==> src/rtl/logic_gates_pkg.sv <==
// -----------------------------------------------------------------------------
// logic_gates_pkg
// Shared definitions for the registered primitive-logic unit.
//   DEFAULT_WIDTH  : default operand/result width (1)
//   MAX_WIDTH      : widest supported operand (64)
//   gate_bit_t     : the seven gate outputs for one bit position
//   gate_results_t : the seven results at full supported width, for consumers
//                    that want to pass a whole result set around as one value
// Field order everywhere is and, not, or, xor, xnor, nand, nor.
// -----------------------------------------------------------------------------
package logic_gates_pkg;

  localparam int DEFAULT_WIDTH = 1;
  localparam int MAX_WIDTH     = 64;

  // One bit position of every gate.
  typedef struct packed {
    logic and_g;
    logic not_g;
    logic or_g;
    logic xor_g;
    logic xnor_g;
    logic nand_g;
    logic nor_g;
  } gate_bit_t;

  // Full result set; a WIDTH-bit instance uses bits [WIDTH-1:0] of each field.
  typedef struct packed {
    logic [MAX_WIDTH-1:0] and_r;
    logic [MAX_WIDTH-1:0] not_r;
    logic [MAX_WIDTH-1:0] or_r;
    logic [MAX_WIDTH-1:0] xor_r;
    logic [MAX_WIDTH-1:0] xnor_r;
    logic [MAX_WIDTH-1:0] nand_r;
    logic [MAX_WIDTH-1:0] nor_r;
  } gate_results_t;

endpackage : logic_gates_pkg

==> src/rtl/logic_gates_gate_cell.sv <==
// -----------------------------------------------------------------------------
// gate_cell
// Purely combinational single-bit slice: all seven primitive gates of i_a/i_b.
//   i_a, i_b : operand bits
//   o_and .. o_nor : gate outputs (o_not depends on i_a only)
// -----------------------------------------------------------------------------
module gate_cell (
  input  logic i_a,
  input  logic i_b,
  output logic o_and,
  output logic o_not,
  output logic o_or,
  output logic o_xor,
  output logic o_xnor,
  output logic o_nand,
  output logic o_nor
);

  assign o_and  = i_a & i_b;
  assign o_not  = ~i_a;
  assign o_or   = i_a | i_b;
  assign o_xor  = i_a ^ i_b;
  // Complement forms are derived from the base gates so the xnor/nand/nor
  // identities hold structurally, including for X operands.
  assign o_xnor = ~o_xor;
  assign o_nand = ~o_and;
  assign o_nor  = ~o_or;

endmodule : gate_cell

==> src/rtl/logic_gates.sv <==
// -----------------------------------------------------------------------------
// logic_gates
// Registered two-operand bitwise logic unit, one-cycle latency, one operand
// pair per cycle.
//   clk, rst         : clock, asynchronous active-high reset
//   in_valid, a, b   : operands, captured when in_valid is high
//   and_o .. nor_o   : registered gate results, held while in_valid is low
//   out_valid        : results were loaded on the previous edge
// -----------------------------------------------------------------------------
module logic_gates
  import logic_gates_pkg::*;
#(
  parameter int WIDTH = DEFAULT_WIDTH
) (
  input  logic             clk,
  input  logic             rst,
  input  logic             in_valid,
  input  logic [WIDTH-1:0] a,
  input  logic [WIDTH-1:0] b,
  output logic [WIDTH-1:0] and_o,
  output logic [WIDTH-1:0] not_o,
  output logic [WIDTH-1:0] or_o,
  output logic [WIDTH-1:0] xor_o,
  output logic [WIDTH-1:0] xnor_o,
  output logic [WIDTH-1:0] nand_o,
  output logic [WIDTH-1:0] nor_o,
  output logic             out_valid
);

  gate_bit_t [WIDTH-1:0] w_gates;
  gate_bit_t [WIDTH-1:0] r_gates;
  logic                  r_out_valid;

  // One gate slice per bit; no bit depends on any other.
  for (genvar i = 0; i < WIDTH; i++) begin : g_cell
    gate_cell u_cell (
      .i_a    (a[i]),
      .i_b    (b[i]),
      .o_and  (w_gates[i].and_g),
      .o_not  (w_gates[i].not_g),
      .o_or   (w_gates[i].or_g),
      .o_xor  (w_gates[i].xor_g),
      .o_xnor (w_gates[i].xnor_g),
      .o_nand (w_gates[i].nand_g),
      .o_nor  (w_gates[i].nor_g)
    );
  end

  // Reset clears every result to 0, including the inverting gates, so nothing
  // but zeros leaves the block while rst is high.
  // NOTE: state registers use non-blocking assignments so every flop samples
  // pre-edge values regardless of statement order.
  always_ff @(posedge clk or posedge rst) begin
    if (rst) begin
      r_gates     <= '0;
      r_out_valid <= 1'b0;
    end else begin
      r_out_valid <= in_valid;
      if (in_valid) begin
        r_gates <= w_gates;
      end
    end
  end

  // Unpack the per-bit register bank into the per-gate output vectors.
  // NOTE: every always_comb output gets a default first, so no path can
  // leave a value unassigned and infer a latch.
  always_comb begin
    and_o  = '0;
    not_o  = '0;
    or_o   = '0;
    xor_o  = '0;
    xnor_o = '0;
    nand_o = '0;
    nor_o  = '0;
    for (int i = 0; i < WIDTH; i++) begin
      and_o[i]  = r_gates[i].and_g;
      not_o[i]  = r_gates[i].not_g;
      or_o[i]   = r_gates[i].or_g;
      xor_o[i]  = r_gates[i].xor_g;
      xnor_o[i] = r_gates[i].xnor_g;
      nand_o[i] = r_gates[i].nand_g;
      nor_o[i]  = r_gates[i].nor_g;
    end
  end

  assign out_valid = r_out_valid;

endmodule : logic_gates

==> config.mk <==
export PLATFORM = asap7
export DESIGN_NAME = logic_gates
export DESIGN_NICKNAME = d
export VERILOG_FILES = /design/src/rtl/logic_gates_pkg.sv /design/src/rtl/logic_gates_gate_cell.sv /design/src/rtl/logic_gates.sv
export SDC_FILE = /design/constraint.sdc
export NUM_CORES = 1
export LEC_CHECK = 0
export BUFFER_PORTS_ARGS = -buffer_cell BUFx2_ASAP7_75t_R
export CAP_MARGIN = 20
export CORE_AREA = 1 1 5.1 5.3
export CORNER = WC
export CTS_CLUSTER_DIAMETER = 40
export DETAILED_ROUTE_END_ITERATION = 10
export DIE_AREA = 0 0 6.1 6.3
export PLACE_DENSITY = 0.63
export RECOVER_POWER = 25
export SLEW_MARGIN = 15
export SYNTH_ARGS = -nofsm -noshare
export SYNTH_HDL_FRONTEND = slang
export SYNTH_SLANG_ARGS = --single-unit
==> constraint.sdc <==
# times in ps, capacitances in fF
create_clock -name clk -period 155 [get_ports clk]
set_input_delay 31 -clock clk [delete_from_list [all_inputs] [get_ports clk]]
set_output_delay 31 -clock clk [all_outputs]
set_load 0.5 [all_outputs]
### After elaboration in Yosys (flattened, before gate mapping)

Cells that the tools add are included.

| cells by class | value |
|---|---|
| bitwise operators | 7 |

Operator list:

| operator | count |
|---|---|
| $not A1 Y1 | 4 |
| $and A1 B1 Y1 | 1 |
| $or A1 B1 Y1 | 1 |
| $xor A1 B1 Y1 | 1 |

| word-level totals | value |
|---|---|
| logic and storage cells | 15 |
| bits in registers | 8 |

### Logic depth before layout (Yosys ltp)

| logic depth | value |
|---|---|
| depth in word-level cells | 2 |
| mapped depth | 4 |
| gate-level depth less buffers | 3 |

### Modules after synthesis

A second synthesis with hierarchy kept.

| unflattened totals | value |
|---|---|
| cells, all modules | 49 |
| area total of the unflattened synthesis | 6.517 um2 |

By module, submodules not included:

| module | area an instance (um2) | cells an instance | times used |
|---|---|---|---|
| logic_gates | 5.482 | 40 | 1 |
| gate_cell | 1.035 | 9 | 1 |

### Worst setup path after synthesis

Ideal clock, no wire load.

| timing | value |
|---|---|
| path type | input to register |
| start | input b |
| end | register r_gates, in the netlist xor_o |
| path slack | -15.8 ps |
| cell stages on the path | 3 |
| buffers on the path | 0 |
| data required time | 121.0 ps |
| library setup time | 34.0 ps |
| arrival | 136.8 ps |
| path through | XNOR2x2 -> NAND2x1 -> OA21x2 |

| on the way | value |
|---|---|
| longest elaborated chain between the ends | 1 |

Ends and longest elaborated chain:

| element | line | text |
|---|---|---|
| start: declaration | logic_gates.sv:19 | `input logic [WIDTH-1:0] b,` |
| $xor A1 B1 Y1 | logic_gates_gate_cell.sv:22 | `assign o_xor = i_a ^ i_b;` |
| end signal: assignment | logic_gates.sv:60 | `r_gates <= w_gates;` |
| end: declaration | logic_gates.sv:31 | `gate_bit_t [WIDTH-1:0] r_gates;` |

Every way passes these cells.
A chain may end at the register's enable or synchronous reset.

### Final worst setup path

| timing | value |
|---|---|
| start | register r_gates, in the netlist not_o |
| end | output not_o |

RTL lines:

| element | line | text |
|---|---|---|
| end: declaration | logic_gates.sv:21 | `output logic [WIDTH-1:0] not_o,` |

No word-level cell between the ends.

==> reports/results.ini <==
[final_layout]
fillers = 103
nNetsFinal = 76
drive_above_1_share_pct = 52.2
syn_to_final_growth_pct = 67.3
antenna_cells = 0

[timing]
tns_ps = -772
timing.final.ws_setup_ps = -70.9
tightest_slew_ps = 106
hold_ws_ps = 23.6
fin_crit_sh_pct = 146
max_slew_margin_pct = 67.0
post-route-min-period_ps = 226
drv_slew = 0
fmax_ghz = 4.43
rsz0062_at_grt = true
hold_viol_final = 0
clock_skew_ps = 0
finalSetupViolCount = 15

[die]
rows = 15
initial_core_util_pct = 31.0
die_h_um = 6.30
die_width_um = 6.10
io_pins = 13
dieArea_um2 = 38.4
coreArea_um2 = 16.4

[placement]
gp_congestion = 0.458
hpwl_um = 66.5
io_buffers = 12

[power_and_ir_drop]
pwr-share-clk_pct = 28.9
p_seq_share_pct = 43.2
peakVddDrop_mv = 3.14
cellLeakagePower_nw = 80.6
p_switching_w = 0.0000281
switching_share_pct = 26.7
power_frac_comb_pct = 27.9
cellPowerDensity_nw_per_um2 = 12400
p_int_w = 0.0000771

[synthesis]
yosysUniqueCellTypes = 13
synth_comb_area_leader = buffers and inverters
synth_compound_area_share_pct = 14.6
yosysTopAreaCellShare_pct = 59.6
synth_top_area_cell = DFFASRHQNx1
netlist_area_um2 = 5.09
yosys.area_share.simple_pct = 6.88
yosysWarnings = 1
synth.ff_latch_count = 8
synth-xor-area-share_pct = 3.15
synth_area_leaders = DFFASRHQNx1, INVx1, OA21x2, BUFx12f, OAI21x1
avgSynthCellArea_um2 = 0.159
synth_cells = 32
ys_seq_area_share_pct = 59.6
synth_fa_ha_area_share_pct = 0

[critical_path]
critPathTopFamily = flip-flops
arrival_ps = 195
cp.required_ps = 124
cpPeakStageDelay_ps = 88
end_kind = output pin
path_class = reg2out
crit_path_cell_trace = INVx1 -> BUFx3
worst-path-buf-inv = 2
worst_path_max_delay_cell = DFFASRHQNx1
critPathMaxFanout = 2
start_kind = flop

[routing]
viasPerCell = 3.69
drt-initial-drc-count = 5
drc_errors = 0
dr.pass1.iters = 2
postRouteAntennaNets = 0
vias = 365
wirelength_um = 87
wl_per_cell_um = 0.879

[clock_tree]
cts_buffers = 3
cts_buffer_depth = 2
insertion_delay_ps = 53
cts_tree = built
ctsHtreeMaxLevel = 1
clock_sinks = 8
clk_pin_slew_ps = 23
root_buffer = BUFx2

[hold_path]
holdCritPathClass = in2async

[run_status]
outcome = complete, but fails checks
violations = negative setup slack

[global_route]
grt_usage_pct = 3.39
grt_pass1_wl_um = 157
grt_pass1_vias = 367
grt-ovfl-total = 0
grt_max_degree = 9

[flow_run]
max_cap_violations = 0

## what timing repair did
item | in CTS | in global routing
setup buffers | 7 | 5
pin swaps | 1 | 3
hold buffers | 1 | 0
gates resized for setup | 14 | 4
endpoints found under the setup margin | 12 | 15
endpoints found under the hold margin | 8 | 0
## worst register-to-register path, stage delays in order, from the launching register on
cell	delay (ps)
DFFASRHQNx1	94
BUFx2	38
BUFx3	26
OAI21x1	16
## cell usage in the layout, fill, tap and decap left out, drive strengths merged
cell	Yosys	layout
NAND2	2	2
XNOR2	1	1
OA21	3	3
INV	10	10
BUF	1	31
OR3	1	1
AO21	1	1
AND3	1	1
AOI21	1	1
TIEHI	1	8
DFFASRHQN	8	8
OAI21	2	2
## sequential cells by signal, indices dropped and copies added, names as in the netlist
name	flops
xor_o	1
xnor_o	1
out_valid	1
nor_o	1
nand_o	1
not_o	1
or_o	1
and_o	1
## power by group through the flow
stage	sequential, W	combinational [W]	clock [W]
detailed placement	0.0000466	0.0000214	0
global placement	0.0000466	0.0000213	0
global route	0.0000457	0.0000312	0.0000337
finish	0.0000455	0.0000294	0.0000304
floorplan	0.0000463	0.0000126	0
CTS	0.0000455	0.0000292	0.0000316
## through the flow
stage	area (um^2)	setup slack (ps)	utilization (%)	power, W	std cells
floorplan	5.39	-15.8	-	0.0000589	39
global placement	7.44	-45.4	45.3	0.0000679	87
detailed placement	7.44	-43.8	45.3	0.0000680	87
CTS	8.44	-72.9	51.5	0.000106	98
global route	8.51	-81.2	51.9	0.000111	99
finish	8.51	-70.9	51.9	0.000105	99
## final cells by class
type                       count  area (um^2)  area share, %
tie                            8        0.350           4.11
multi-input combinational     12         1.25           14.7
tap                           30        0.875           10.3
inverter                      10        0.496           5.82
clock buffer                   3        0.219           2.57
sequential                     8         3.03           35.6
timing repair buffer          28         2.29           26.9
## cell usage after synthesis
master,count
OAI21x1,2
TIEHIx1,1
NAND2x1,2
INVx1,9
INVx5,1
DFFASRHQNx1,8
AO21x1,1
XNOR2x2,1
OA21x2,3
BUFx12f,1
AOI21x1,1
AND3x1,1
OR3x1,1
## logic make-up (layout without fill, tap and decap cells)
| family | count (synthesis) | count (layout) |
|---|---|---|
| and+or+nand+nor | 4 | 4 |
| AOI/OAI and AO/OA | 7 | 7 |
| buffers and inverters | 11 | 41 |
| other | 1 | 8 |
| xor gates and xnor gates | 1 | 1 |
| DFF | 8 | 8 |
## worst paths after layout
| kind | start | endpoint | slack, ps | cells past startpoint |
|---|---|---|---|---|
| min in group clk | in_valid | out_valid | 29 | 2 |
| max in group asynchronous | rst | out_valid | 102 | 3 |
| setup reg to reg | nor_o | nor_o | -45 | 3 |
| hold / removal | rst | or_o | 24 | 3 |
| setup / recovery | not_o | not_o | -71 | 2 |
| hold reg to reg | nand_o | nand_o | 103 | 2 |
## layer usage
layer	wire length [um]	vias to the layer above	GRT usage (%)	share of wire, %
M7	0	-	0	0
M5	2	0	2.18	2.3
M2	38	184	7.56	44
M3	36	17	5.04	41
M4	9	5	2.41	10
M1	-	159	-	-
M6	0	0	0	0
No activity file was read; power rests on OpenSTA's default activity.
